**src/rtl/pc_control_fsm.sv**
```systemverilog
// pc_control_fsm: multi-cycle control FSM for the RV32I subset (R, I-ALU, LOAD, STORE, BEQ/BNE).
// Sequences fetch/decode/execute/memory/writeback, drives the PC update strobe and next-PC select,
// waits on a memory ready handshake with an optional timeout, and counts retired instructions.
//
// Ports:
//   clock_i          system clock, rising edge
//   reset_i          synchronous active-high reset
//   opcode_i         instr[6:0] from the instruction register
//   funct3_i         instr[14:12] from the instruction register
//   zero_i           ALU zero flag, valid in EXECUTE
//   mem_ready_i      memory completes the current access this cycle
//   pc_write_o       PC loads the next address
//   sinal_mux_o      next-PC select: 0 = PC+4, 1 = PC+imm
//   ir_write_o       instruction register captures the fetched word
//   imem_read_o      instruction fetch request
//   dmem_read_o      data load request
//   dmem_write_o     data store request
//   reg_write_o      register-file write enable
//   alu_src_o        ALU operand B: 0 = rs2, 1 = immediate
//   mem_to_reg_o     writeback source: 0 = ALU, 1 = load data
//   alu_op_o         00 add, 01 subtract/compare, 10 funct-decoded
//   state_o          current state encoding
//   halted_o         high in HALT
//   timeout_o        sticky, HALT was entered through a memory timeout
//   instr_count_o    retired-instruction count (wraps silently)

module pc_control_fsm #(
    parameter int unsigned CNT_W      = 32,
    parameter int unsigned WAIT_LIMIT = 16
) (
    input  logic             clock_i,
    input  logic             reset_i,
    input  logic [6:0]       opcode_i,
    input  logic [2:0]       funct3_i,
    input  logic             zero_i,
    input  logic             mem_ready_i,
    output logic             pc_write_o,
    output logic             sinal_mux_o,
    output logic             ir_write_o,
    output logic             imem_read_o,
    output logic             dmem_read_o,
    output logic             dmem_write_o,
    output logic             reg_write_o,
    output logic             alu_src_o,
    output logic             mem_to_reg_o,
    output logic [1:0]       alu_op_o,
    output logic [2:0]       state_o,
    output logic             halted_o,
    output logic             timeout_o,
    output logic [CNT_W-1:0] instr_count_o
);

    localparam logic [2:0] StFetch     = 3'd0;
    localparam logic [2:0] StDecode    = 3'd1;
    localparam logic [2:0] StExecute   = 3'd2;
    localparam logic [2:0] StMemory    = 3'd3;
    localparam logic [2:0] StWriteback = 3'd4;
    localparam logic [2:0] StHalt      = 3'd7;

    localparam logic [6:0] OpR      = 7'b0110011;
    localparam logic [6:0] OpIAlu   = 7'b0010011;
    localparam logic [6:0] OpLoad   = 7'b0000011;
    localparam logic [6:0] OpStore  = 7'b0100011;
    localparam logic [6:0] OpBranch = 7'b1100011;

    // Counter only needs to hold 0 .. WAIT_LIMIT-1; the last value triggers the timeout.
    localparam int unsigned    WaitW    = (WAIT_LIMIT > 1) ? $clog2(WAIT_LIMIT) : 1;
    localparam logic [WaitW-1:0] WaitLast = WaitW'(WAIT_LIMIT - 1);
    localparam bit             WaitEn   = (WAIT_LIMIT != 0);

    logic [2:0]       state_q, state_d;
    logic [WaitW-1:0] wait_q, wait_d;
    logic             timeout_q, timeout_d;
    logic [CNT_W-1:0] instr_count_q, instr_count_d;

    logic is_r, is_ialu, is_load, is_store, is_branch, legal;
    logic taken, wait_expired, retire;
    logic [WaitW-1:0] wait_inc;

    assign is_r      = (opcode_i == OpR);
    assign is_ialu   = (opcode_i == OpIAlu);
    assign is_load   = (opcode_i == OpLoad);
    assign is_store  = (opcode_i == OpStore);
    // Only beq (000) and bne (001) are supported.
    assign is_branch = (opcode_i == OpBranch) && (funct3_i[2:1] == 2'b00);
    assign legal     = is_r | is_ialu | is_load | is_store | is_branch;

    assign taken = ((funct3_i == 3'b000) & zero_i) | ((funct3_i == 3'b001) & ~zero_i);

    assign wait_expired = WaitEn && (wait_q == WaitLast);
    assign wait_inc     = WaitEn ? wait_q + 1'b1 : '0;

    always_comb begin
        state_d       = state_q;
        wait_d        = '0;   // any non-waiting cycle clears, so entry into FETCH/MEMORY starts at 0
        timeout_d     = timeout_q;
        retire        = 1'b0;
        pc_write_o    = 1'b0;
        sinal_mux_o   = 1'b0;
        ir_write_o    = 1'b0;
        imem_read_o   = 1'b0;
        dmem_read_o   = 1'b0;
        dmem_write_o  = 1'b0;
        reg_write_o   = 1'b0;
        alu_src_o     = 1'b0;
        mem_to_reg_o  = 1'b0;
        alu_op_o      = 2'b00;

        case (state_q)
            StFetch: begin
                imem_read_o = 1'b1;
                if (mem_ready_i) begin
                    ir_write_o = 1'b1;
                    state_d    = StDecode;
                end else if (wait_expired) begin
                    state_d   = StHalt;
                    timeout_d = 1'b1;
                end else begin
                    wait_d = wait_inc;
                end
            end
            StDecode: state_d = legal ? StExecute : StHalt;
            StExecute: begin
                if (is_r || is_ialu) begin
                    alu_src_o = is_ialu;
                    alu_op_o  = 2'b10;
                    state_d   = StWriteback;
                end else if (is_load || is_store) begin
                    alu_src_o = 1'b1;
                    state_d   = StMemory;
                end else if (is_branch) begin
                    alu_op_o    = 2'b01;
                    pc_write_o  = 1'b1;
                    sinal_mux_o = taken;
                    retire      = 1'b1;
                    state_d     = StFetch;
                end else begin
                    state_d = StHalt;
                end
            end
            StMemory: begin
                alu_src_o = 1'b1;
                if (is_load || is_store) begin
                    dmem_read_o  = is_load;
                    dmem_write_o = is_store;
                    if (mem_ready_i) begin
                        if (is_load) begin
                            state_d = StWriteback;
                        end else begin
                            pc_write_o = 1'b1;
                            retire     = 1'b1;
                            state_d    = StFetch;
                        end
                    end else if (wait_expired) begin
                        state_d   = StHalt;
                        timeout_d = 1'b1;
                    end else begin
                        wait_d = wait_inc;
                    end
                end else begin
                    state_d = StHalt;
                end
            end
            StWriteback: begin
                reg_write_o  = 1'b1;
                mem_to_reg_o = is_load;
                pc_write_o   = 1'b1;
                retire       = 1'b1;
                state_d      = StFetch;
            end
            default: state_d = StHalt;  // HALT and unused codes 5/6
        endcase

        instr_count_d = retire ? instr_count_q + 1'b1 : instr_count_q;

        if (reset_i) begin
            pc_write_o   = 1'b0;
            sinal_mux_o  = 1'b0;
            ir_write_o   = 1'b0;
            imem_read_o  = 1'b0;
            dmem_read_o  = 1'b0;
            dmem_write_o = 1'b0;
            reg_write_o  = 1'b0;
            alu_src_o    = 1'b0;
            mem_to_reg_o = 1'b0;
            alu_op_o     = 2'b00;
        end
    end

    always_ff @(posedge clock_i) begin
        if (reset_i) begin
            state_q       <= StFetch;
            wait_q        <= '0;
            timeout_q     <= 1'b0;
            instr_count_q <= '0;
        end else begin
            state_q       <= state_d;
            wait_q        <= wait_d;
            timeout_q     <= timeout_d;
            instr_count_q <= instr_count_d;
        end
    end

    assign state_o       = state_q;
    assign halted_o      = (state_q == StHalt);
    assign timeout_o     = timeout_q;
    assign instr_count_o = instr_count_q;

endmodule

```
**config.mk**
```make
export PLATFORM = ihp-sg13g2
export DESIGN_NAME = pc_control_fsm
export DESIGN_NICKNAME = d
export VERILOG_FILES = /design/src/rtl/pc_control_fsm.sv
export SDC_FILE = /design/constraint.sdc
export NUM_CORES = 1
export LEC_CHECK = 0
export ABC_AREA = 1
export BUFFER_PORTS_ARGS = -buffer_cell sg13g2_buf_2
export CELL_PAD_IN_SITES_DETAIL_PLACEMENT = 0
export CELL_PAD_IN_SITES_GLOBAL_PLACEMENT = 2
export CORE_ASPECT_RATIO = 0.8
export CORE_MARGIN = 22
export CORE_UTILIZATION = 33
export CTS_CLUSTER_DIAMETER = 150
export DETAILED_ROUTE_END_ITERATION = 10
export GPL_ROUTABILITY_DRIVEN = 0
export PLACE_DENSITY = 0.88
export SYNTH_ARGS = -nofsm -noshare
export SYNTH_HDL_FRONTEND = slang
export SYNTH_SLANG_ARGS = --single-unit
```
**constraint.sdc**
```tcl
create_clock -name clock_i -period 1.7 [get_ports clock_i]
set_input_delay 0.085 -clock clock_i [delete_from_list [all_inputs] [get_ports clock_i]]
set_output_delay 0.085 -clock clock_i [all_outputs]
set_load 0.05 [all_outputs]
```
**ihp-sg13g2_excerpts/config.mk**
```make
# Some lines of ihp-sg13g2/config.mk
# The design's config.mk overrides what is set with ?=.
export DONT_USE_CELLS += \
sg13g2_lgcp_1 \
sg13g2_sighold \
sg13g2_slgcp_1 \
sg13g2_dfrbp_2
export IO_PLACER_V ?= Metal2
export IO_PLACER_H ?= Metal3
export MIN_ROUTING_LAYER    ?= Metal2
export MAX_ROUTING_LAYER    ?= Metal5
```
**ihp-sg13g2_excerpts/tech.lef**
```lef
# Some lines of ihp-sg13g2/lef/sg13g2_tech.lef
LAYER Metal1
  TYPE ROUTING ;
  DIRECTION HORIZONTAL ;
  PITCH 0.42 ;
  WIDTH 0.16 ;
END Metal1
LAYER Metal2
  TYPE ROUTING ;
  DIRECTION VERTICAL ;
  PITCH 0.48 ;
  WIDTH 0.20 ;
END Metal2
LAYER Metal3
  TYPE ROUTING ;
  DIRECTION HORIZONTAL ;
  PITCH 0.42 ;
  WIDTH 0.20 ;
END Metal3
LAYER Metal4
  TYPE ROUTING ;
  DIRECTION VERTICAL ;
  PITCH 0.48 ;
  WIDTH 0.20 ;
END Metal4
LAYER Metal5
  TYPE ROUTING ;
  DIRECTION HORIZONTAL ;
  PITCH 0.42 ;
  WIDTH 0.20 ;
END Metal5
# Some lines of ihp-sg13g2/lef/sg13g2_stdcell.lef
SITE CoreSite
  CLASS CORE ;
  SIZE 0.48 BY 3.78 ;
END CoreSite
```
**ihp-sg13g2_excerpts/setRC.tcl**
```tcl
# Some lines of ihp-sg13g2/setRC.tcl
# Resistance in kohm and capacitance in pF, per um of wire. Final timing uses extracted values instead.
set_layer_rc -layer Metal2 -resistance 2.53519E-03 -capacitance 1.69121E-04
set_layer_rc -layer Metal3 -resistance 1.54329E-03 -capacitance 1.82832E-04
set_layer_rc -layer Metal4 -resistance 6.31424E-04 -capacitance 1.66454E-04
set_layer_rc -layer Metal5 -resistance 6.84051E-04 -capacitance 8.57431E-05
set_wire_rc -signal -resistance 2.07259E-03 -capacitance 1.73072E-04
set_wire_rc -clock -resistance 2.48603E-03 -capacitance 1.44812E-04
```
**ihp-sg13g2_excerpts/cells.lib**
```liberty
/* Parts of the Liberty data used for synthesis and timing (excerpt, values as in the source).
   Cells: for some kinds of gate, the type with the most total area after synthesis of the first
   run. Some cells of the worst setup path after synthesis of the first run are included. Some of
   that path's arcs have their delay table, with only the index points near the path's slews and
   loads. Other cells, attributes and tables are omitted. */
/* ihp-sg13g2/lib/sg13g2_stdcell_typ_1p20V_25C.lib */
library (sg13g2_stdcell_typ_1p20V_25C) {
  delay_model : table_lookup;
  capacitive_load_unit (1,pf);
  leakage_power_unit : "1pW";
  time_unit : "1ns";
  voltage_unit : "1V";
  nom_temperature : 25;
  nom_voltage : 1.2;
  operating_conditions (sg13g2_stdcell_typ_1p20V_25C) {
    process : 1;
    temperature : 25;
    voltage : 1.2;
  }
  lu_table_template (TIMING_DELAY_7x7ds1) {
    variable_1 : input_net_transition;
    variable_2 : total_output_net_capacitance;
  }
  cell (sg13g2_dfrbpq_1) {
    area : 48.9888;
    cell_leakage_power : 510.516;
    pin (Q) {
      direction : "output";
      function : "IQ";
      timing () {
        related_pin : "CLK";
        timing_sense : non_unate;
        timing_type : rising_edge;
        cell_fall (TIMING_DELAY_7x7ds1) {
          index_1 ("0.0186, 0.0966");
          index_2 ("0.039, 0.0648, 0.108");
          values ( \
            "0.243731, 0.300859, 0.396453", \
            "0.281603, 0.338701, 0.434144" \
          );
        }
      }
    }
    pin (CLK) {
      direction : "input";
      capacitance : 0.00276968;
    }
    pin (D) {
      direction : "input";
      capacitance : 0.00141962;
    }
    pin (RESET_B) {
      direction : "input";
      capacitance : 0.00508666;
    }
    ff (IQ,IQN) {
      clear : "RESET_B'";
      clocked_on : "CLK";
      next_state : "D";
    }
  }
  cell (sg13g2_inv_1) {
    area : 5.4432;
    cell_leakage_power : 63.0032;
    pin (Y) {
      direction : "output";
      function : "!(A)";
      timing () {
        related_pin : "A";
        timing_sense : negative_unate;
        timing_type : combinational;
        cell_rise (TIMING_DELAY_7x7ds1) {
          index_1 ("0.174, 0.3294");
          index_2 ("0.001, 0.0234, 0.039");
          values ( \
            "0.0494593, 0.16103, 0.211237", \
            "0.06145, 0.213087, 0.276414" \
          );
        }
      }
    }
    pin (A) {
      direction : "input";
      capacitance : 0.00286745;
    }
  }
  cell (sg13g2_inv_2) {
    area : 7.2576;
    pin (Y) {
      direction : "output";
      function : "!(A)";
      timing () {
        related_pin : "A";
        timing_sense : negative_unate;
        timing_type : combinational;
        cell_fall (TIMING_DELAY_7x7ds1) {
          index_1 ("0.0966, 0.174, 0.3294");
          index_2 ("0.001, 0.0468, 0.078");
          values ( \
            "0.0342181, 0.117249, 0.15504", \
            "0.0429622, 0.15119, 0.195612", \
            "0.0539328, 0.201876, 0.259013" \
          );
        }
      }
    }
    pin (A) {
      direction : "input";
      capacitance : 0.00567488;
    }
  }
  cell (sg13g2_nand2_1) {
    area : 7.2576;
    cell_leakage_power : 81.2456;
    pin (Y) {
      direction : "output";
      function : "!(A*B)";
    }
    pin (A) {
      direction : "input";
      capacitance : 0.00288593;
    }
    pin (B) {
      direction : "input";
      capacitance : 0.00297812;
    }
  }
  cell (sg13g2_nand2_2) {
    area : 10.8864;
    pin (Y) {
      direction : "output";
      function : "!(A*B)";
      timing () {
        related_pin : "A";
        timing_sense : negative_unate;
        timing_type : combinational;
        cell_rise (TIMING_DELAY_7x7ds1) {
          index_1 ("0.0186, 0.0966");
          index_2 ("0.001, 0.0468, 0.078");
          values ( \
            "0.0204448, 0.0866931, 0.130066", \
            "0.0389719, 0.129352, 0.17423" \
          );
        }
      }
    }
    pin (A) {
      direction : "input";
      capacitance : 0.00559162;
    }
    pin (B) {
      direction : "input";
      capacitance : 0.00571313;
    }
  }
  cell (sg13g2_nor2_1) {
    area : 7.2576;
    cell_leakage_power : 82.9235;
    pin (Y) {
      direction : "output";
      function : "!(A+B)";
      timing () {
        related_pin : "A";
        timing_sense : negative_unate;
        timing_type : combinational;
        cell_rise (TIMING_DELAY_7x7ds1) {
          index_1 ("0.0186, 0.0966");
          index_2 ("0.001, 0.0234");
          values ( \
            "0.0419479, 0.172917", \
            "0.0656106, 0.20404" \
          );
        }
      }
      timing () {
        related_pin : "B";
        timing_sense : negative_unate;
        timing_type : combinational;
        cell_fall (TIMING_DELAY_7x7ds1) {
          index_1 ("0.0186, 0.0966, 0.174");
          index_2 ("0.001, 0.0234");
          values ( \
            "0.0219387, 0.0737406", \
            "0.0431965, 0.119781", \
            "0.0545436, 0.154157" \
          );
        }
      }
    }
    pin (A) {
      direction : "input";
      capacitance : 0.00304068;
    }
    pin (B) {
      direction : "input";
      capacitance : 0.00291906;
    }
  }
  cell (sg13g2_nor3_2) {
    area : 16.3296;
    pin (Y) {
      direction : "output";
      function : "!(A+B+C)";
      timing () {
        related_pin : "B";
        timing_sense : negative_unate;
        timing_type : combinational;
        cell_rise (TIMING_DELAY_7x7ds1) {
          index_1 ("0.0966, 0.174, 0.3294");
          index_2 ("0.001, 0.0468");
          values ( \
            "0.0892436, 0.298488", \
            "0.103805, 0.324675", \
            "0.121817, 0.374676" \
          );
        }
      }
    }
    pin (A) {
      direction : "input";
      capacitance : 0.00575969;
    }
    pin (B) {
      direction : "input";
      capacitance : 0.0057518;
    }
    pin (C) {
      direction : "input";
      capacitance : 0.00557185;
    }
  }
}
```
* The excerpt's cells in the synthesized netlist of the first run
Instances and area:
- dfrbpq_1 | number 40, area of all instances 1959.6 um2
- nor2_1 | number 52, area of all instances 377.4 um2
- inv_1 | number 43, area of all instances 234.1 um2
- nand2_1 | number 32, area of all instances 232.2 um2
- nor3_2 | number 3, area of all instances 49.0 um2
- nand2_2 | number 3, area of all instances 32.7 um2
- inv_2 | number 2, area of all instances 14.5 um2
- types not in the excerpt (15) | number 110, area of all instances 1032.4 um2
- all cells | number 285, area of all instances 3931.8 um2

* Slew, load and delay along the worst setup path after synthesis of the first run
No wires, ideal clock.
Start of the path: kind register to register, clock arrival at the launching flip-flop 0.0000 ns
Arc by arc:
- dfrbpq_1 | arc CLK->Q, edges rise->fall, input slew 0.0000 ns, load 0.0618 pF, arc delay 0.2851 ns
- inv_1 | arc A->Y, edges fall->rise, input slew 0.1930 ns, load 0.0125 pF, arc delay 0.1106 ns
- nand3_1 | arc A->Y, edges rise->fall, input slew 0.0891 ns, load 0.0114 pF, arc delay 0.1351 ns
- nor3_2 | arc B->Y, edges fall->rise, input slew 0.1419 ns, load 0.0084 pF, arc delay 0.1328 ns
- nand3_1 | arc A->Y, edges rise->fall, input slew 0.1123 ns, load 0.0055 pF, arc delay 0.1031 ns
- nand2_2 | arc A->Y, edges fall->rise, input slew 0.0842 ns, load 0.0176 pF, arc delay 0.0674 ns
- nand3_1 | arc A->Y, edges rise->fall, input slew 0.0567 ns, load 0.0174 pF, arc delay 0.1600 ns
- nor3_2 | arc C->Y, edges fall->rise, input slew 0.1671 ns, load 0.0204 pF, arc delay 0.1790 ns
- inv_2 | arc A->Y, edges rise->fall, input slew 0.1794 ns, load 0.0111 pF, arc delay 0.0676 ns
- nor2b_2 | arc A->Y, edges fall->rise, input slew 0.0490 ns, load 0.0060 pF, arc delay 0.0541 ns
- nor2_1 | arc B->Y, edges rise->fall, input slew 0.0481 ns, load 0.0031 pF, arc delay 0.0356 ns
- nor2_1 | arc A->Y, edges fall->rise, input slew 0.0573 ns, load 0.0014 pF, arc delay 0.0561 ns
End of the path: data arrival time 1.3867 ns, required time 1.5788 ns, slack 0.1921 ns

==> qor.csv, run 1 <==
stage,metric,value,unit
run_status,result of the run,"complete, no violations",
power_and_ir_drop,Comb pwr share,18.2,%
route,WL per Instance,20.9,µm
power_and_ir_drop,switching power,509,µW
min_path,HP Class,input port to flip-flop,
clock_tree,worst-case clock buffer depth,2,
die,TAP cells,0,
logic_synthesis,Synth top area share,49.8,%
power_and_ir_drop,sequential power share,63.1,%
timing,period utilization,92.4,%
power_and_ir_drop,net switching fraction of the power,23.7,%
setup_path,Worst Setup Path Type,flip-flop to flip-flop,
flow_run,max-cap violation count,0,
final_layout,share of cells above drive strength 1,20.3,%
final_layout,Area Growth Syn to Fin,27.8,%
placed_design,DP HPWL,6840,µm
logic_synthesis,synthesized area,3930,µm²
setup_path,CP Cell Sequence,inv_1 > nand3_1 > nor3_2 > nand3_1 > nand2_2 > nand3_1 > buf_4 > nor3_2 > buf_1 > nand3_1 > nand2_1 > nor2b_1,
logic_synthesis,ranking of synthesized cells by area,"dfrbpq_1, nor2_1, nor3_1",
die,die area,23500,µm²
grt,Overflow after GRT,0,
route,via count,2079,
final_layout,area of the multi-input gates,1690,µm²
die,row cnt,25,
power_and_ir_drop,Pwr Density,427,nW/µm²
power_and_ir_drop,VDD IR-drop max,4760,µV
die,Initial Utilization,34.1,%
clock_tree,worst-skew pair later-pin latency,230,ps
final_layout,"commonest non-fill, non-tap cell in the layout",buf_2,
setup_path,CP Data Arrival Time,1690,ps
setup_path,CP max stage delay,210,ps
setup_path,Critical Path RT,1820,ps
timing,final setup fails,0,
clock_tree,"Clk pin slew, worst setup/hold paths",40,ps
final_layout,Fillers,760,
timing,Max-slew headroom,90.2,%
logic_synthesis,Post-Synthesis Cells,285,
grt,initial antenna violation count,0,
logic_synthesis,Synth Register Bits,40,
die,Chip Width,166,µm
route,First-pass DRT Iterations,4,
route,initial DRC count,88,
grt,vias in the first global route,2166,
timing,minimum clock period,1570,ps
power_and_ir_drop,"Power, Total",2.15,mW
logic_synthesis,Netlist cell types,22,
die,core area,11500,µm²
route,Post-route DRC,0,
die,IO Count,62,
grt,largest net degree at the start of global routing,9,
timing,Slew Limit Fails,0,
timing,Worst Max-Slew Pin Slew,246,ps
logic_synthesis,leading area contributor after synthesis,dfrbpq_1,
power_and_ir_drop,clock share of power,18.8,%
placed_design,IO buf count,61,
clock_tree,clk sinks,40,
final_layout,Final nets,424,
route,drt total wl,8520,µm
setup_path,startpoint types,flip-flop,
power_and_ir_drop,internal power,1.64,mW
timing,pins over their fanout limit,0,
final_layout,Ant. Diodes,0,
grt,first-pass GRT wire length,13000,µm
setup_path,Crit path top cell by count,nand3_1,
clock_tree,TritonCTS buffer count,9,
route,Avg Vias per Cell,5.10,
setup_path,CP Capture Type,flip-flop,
power_and_ir_drop,P_leak,416,nW
logic_synthesis,Avg Inst Size Synth,13.8,µm²
clock_tree,H-Tree Depth,3,
logic_synthesis,synth warn,1,
timing,Fin. Hold Viols,0,
timing,final setup skew,4.32,ps
timing,Final TNS setup,0,ps
final_layout,FF+latch area,1960,µm²
grt,GRT Total Usage,4.95,%
setup_path,Max Fanout on Critical Path,6,
final_layout,most frequent cells in the layout,"buf_2, nor2_1, inv_1",
logic_synthesis,register area share after synthesis,49.8,%
clock_tree,CTS tree,done,
timing,fmax,637,MHz
clock_tree,Clock Tree Root,buf_4,
die,DIE HEIGHT,142,µm
route,post-route ant nets,0,
setup_path,"slowest stage cell, crit path",dfrbpq_1,
timing,worst hold slack,41.8,ps
-- per-stage QoR --
| stage | util [%] | area (µm²) | std cells | setup slack, ps |
|---|---|---|---|---|
| final | 43.6 | 5020 | 408 | 129 |
| after global routing | 43.6 | 5020 | 408 | -32.6 |
| after CTS | 42.7 | 4920 | 397 | 117 |
| after detailed placement | 41.6 | 4790 | 388 | 136 |
| after global placement | 41.6 | 4790 | 388 | 143 |
| after floorplan | - | 4210 | 324 | 192 |
-- cell usage after synthesis --
cell type	count
nand2_2	3
nor3_2	3
nor2_1	52
and2_1	4
nor2_2	2
nor4_1	7
inv_1	43
and3_1	3
inv_2	2
nand3_1	18
dfrbpq_1	40
nand2b_1	5
nand4_1	4
nor2b_1	8
nand2_1	32
buf_1	4
nor2b_2	1
o21ai_1	11
a21oi_1	11
tiehi	1
nor3_1	30
xnor2_1	1
-- state kept, by name (all words and copies together), names as in the netlist --
signal / count
instr_count_o: 32
state_o: 3
timeout_o: 1
wait_q: 4
-- power by group through the flow --
stage | Sequential, mW | Combinational, mW | Clock (mW)
3_5_place_dp | 1.37 | 0.378 | 0
5_1_grt | 1.36 | 0.428 | 0.455
6_report | 1.35 | 0.390 | 0.402
2_1_floorplan | 1.42 | 0.215 | 0
3_3_place_gp | 1.37 | 0.383 | 0
4_1_cts | 1.35 | 0.379 | 0.422
-- area by class of cell --
| class | instances | share of cell area, % |
|---|---|---|
| Clock buffer | 9 | 2.60 |
| Inverter | 45 | 4.95 |
| Timing Repair Buffer | 79 | 14.1 |
| Tie cell | 40 | 5.78 |
| Sequential cell | 40 | 39.0 |
| Multi-Input combinational cell | 195 | 33.6 |
-- routing by layer --
layer | GRT usage [%] | share of wire (%) | vias to the layer above | wire length [µm]
Metal5 | 0 | 0 | - | 0
Metal4 | 0 | 0.97 | 0 | 83
Metal3 | 8.48 | 45 | 19 | 3870
Metal2 | 11.7 | 54 | 900 | 4570
Metal1 | - | - | 1160 | -
-- cells by family (layout without fill, tap and decap cells) --
family	count (synthesis)	in the layout	share of synthesized area, %
xor+xnor	1	1	0.369
buf+inv	49	133	7.06
simple gates	172	172	37.5
flops	40	40	49.8
other cells	1	40	0.185
compound gates	22	22	5.08
-- worst paths after layout --
check | start | end | slack, ps | depth (start not counted)
setup / recovery | state_o[2] | instr_count_o[23] | 130 | 12
hold / removal | mem_ready_i | wait_q[2] | 40 | 2
setup reg to reg | state_o[2] | instr_count_o[23] | 130 | 12
hold reg to reg | wait_q[0] | wait_q[0] | 280 | 1
-- what timing repair did --
item | 4_1_cts | 5_1_grt
resized for setup | 0 | 0
setup buffers | 0 | 10
hold buffers | 0 | 1
setup endpoints to repair | 0 | 13
hold endpoints to repair | 0 | 1
-- worst max-delay path, delay by kind of cell, from the launching register on --
kind                   cells  cell delay, ps
buffers and inverters      3             310
and+or+nand+nor            9             940
DFF                        1             210
(Power assumes the default switching activity.)
==> run 2, diff against run 1 <==
Settings changed: CAP_MARGIN set to 10, CELL_PAD_IN_SITES_DETAIL_PLACEMENT 0 to 1, CELL_PAD_IN_SITES_GLOBAL_PLACEMENT 2 to 1, CORE_UTILIZATION 33 to 41.
==> qor.csv, run 2 (synthesis gave the netlist of run 1 again) <==
stage,metric,value,unit
clock_tree,worst-skew pair later-pin latency,230,ps
setup_path,Worst Setup Path Type,flip-flop to output port,
final_layout,max reg flops,32,
final_layout,share of cells above drive strength 1,20.5,%
clock_tree,clk sinks,40,
clock_tree,CTS tree,done,
run_status,result of the run,"complete, no violations",
final_layout,"commonest non-fill, non-tap cell in the layout",buf_2,
timing,minimum clock period,1570,ps
timing,RSZ-0062 raised after global routing,no,
timing,period utilization,92.5,%
grt,GRT Total Usage,6.36,%
clock_tree,H-Tree Depth,3,
grt,largest net degree at the start of global routing,9,
placed_design,DP HPWL,7590,µm
placed_design,placed instance count,388,
power_and_ir_drop,Pwr Density,431,nW/µm²
timing,final setup fails,0,
die,IO Count,62,
timing,Max-slew headroom,90.2,%
final_layout,most frequent cells in the layout,"buf_2, nor2_1, inv_1",
timing,Slew Limit Fails,0,
clock_tree,"Clk pin slew, worst setup/hold paths",40,ps
setup_path,CP Capture Type,output port,
setup_path,Critical Path RT,1620,ps
die,DIE HEIGHT,132,µm
die,core area,9060,µm²
power_and_ir_drop,P_leak,227,nW
final_layout,Area Growth Syn to Fin,26.9,%
timing,Final TNS setup,0,ps
setup_path,CP Data Arrival Time,1490,ps
timing,Worst Max-Slew Pin Slew,246,ps
route,Post-route DRC,0,
die,die area,20200,µm²
route,WL per Instance,22.9,µm
grt,Overflow after GRT,0,
route,via count,2085,
timing,pins over their fanout limit,0,
die,row cnt,22,
setup_path,Critical Path Source,state_o[2],
setup_path,reg2reg path depth,11,
clock_tree,"Hold-fix buffers, CTS",0,
die,TAP cells,0,
setup_path,Crit Reg-Reg Startpoint,state_o[2],
clock_tree,worst-case clock buffer depth,2,
final_layout,Ant. Diodes,0,
clock_tree,Clock Tree Root,buf_4,
timing,Fin. Hold Viols,0,
grt,vias in the first global route,2310,
grt,first-pass GRT wire length,14500,µm
setup_path,Max Fanout on Critical Path,6,
route,First-pass DRT Iterations,4,
route,drt total wl,9260,µm
final_layout,Final nets,421,
die,Initial Utilization,43.4,%
route,initial DRC count,66,
die,Chip Width,153,µm
route,Avg Vias per Cell,5.15,
final_layout,final cell count without fillers,405,
placed_design,IO buf count,61,
route,post-route ant nets,0,
grt,initial antenna violation count,0,
flow_run,max-cap violation count,0,
clock_tree,TritonCTS buffer count,9,
timing,final setup skew,7.58,ps
min_path,hold_sp,mem_ready_i,
setup_path,startpoint types,flip-flop,
min_path,hold-critical path depth,2,
timing,fmax,636,MHz
min_path,HP Class,input port to flip-flop,
power_and_ir_drop,VDD IR-drop max,4370,µV
[run 2: changes by cell type in the layout (fill, tap and decap cells not counted), sizes merged]
cell and change:
dlygate4sd3 -1, buf -2
[run 2: worst paths after layout]
check | endpoint | slack (ps)
worst min register to register | wait_q[0] | 290
worst max-delay path | pc_write_o | 130
worst max register to register | instr_count_o[23] | 130
worst min-delay path | wait_q[2] | 40
[run 2: per-stage QoR]
stage               setup WS, ps  cell area (µm²)  util [%]  hold slack (ps)  total power, mW
global route                6.61             4990      55.1             25.1             2.24
global placement             156             4790      52.9              269             1.74
floorplan                    192             4210         -              146             1.63
CTS                         50.4             4920      54.3             24.2             2.15
detailed placement          66.0             4790      52.9              268             1.75
finish                       127             4990      55.1             36.2             2.15
[run 2: power breakdown]
group / internal [mW] / switching [mW]
registers: 1.33 / 0.0256
logic: 0.114 / 0.280
clock network: 0.194 / 0.208
[run 2: layer usage]
layer,global-route usage [%],wire (µm),vias up
Metal5,0,0,-
Metal4,0,53,0
Metal3,10.2,4090,18
Metal2,15.9,5120,911
Metal1,-,-,1156
[run 2: area by class of cell]
type                       count  area (µm²)
fill                         699        4070
multi-input combinational    195        1690
sequential                    40        1960
inverter                      45         249
timing repair buffer          76         670
clock buffer                   9         131
tie                           40         290
[run 2: what timing repair did]
action,CTS,global route
gates resized for setup,0,1
setup buffers,0,8
endpoints found under the setup margin,0,14
[run 2: critical path: stages, from the launching register on]
cell	delay [ps]
dfrbpq_1	210
inv_1	80
nand3_1	170
nor3_1	190
nor2b_1	80
nand2_2	90
inv_1	120
nor2_1	140
buf_2	190
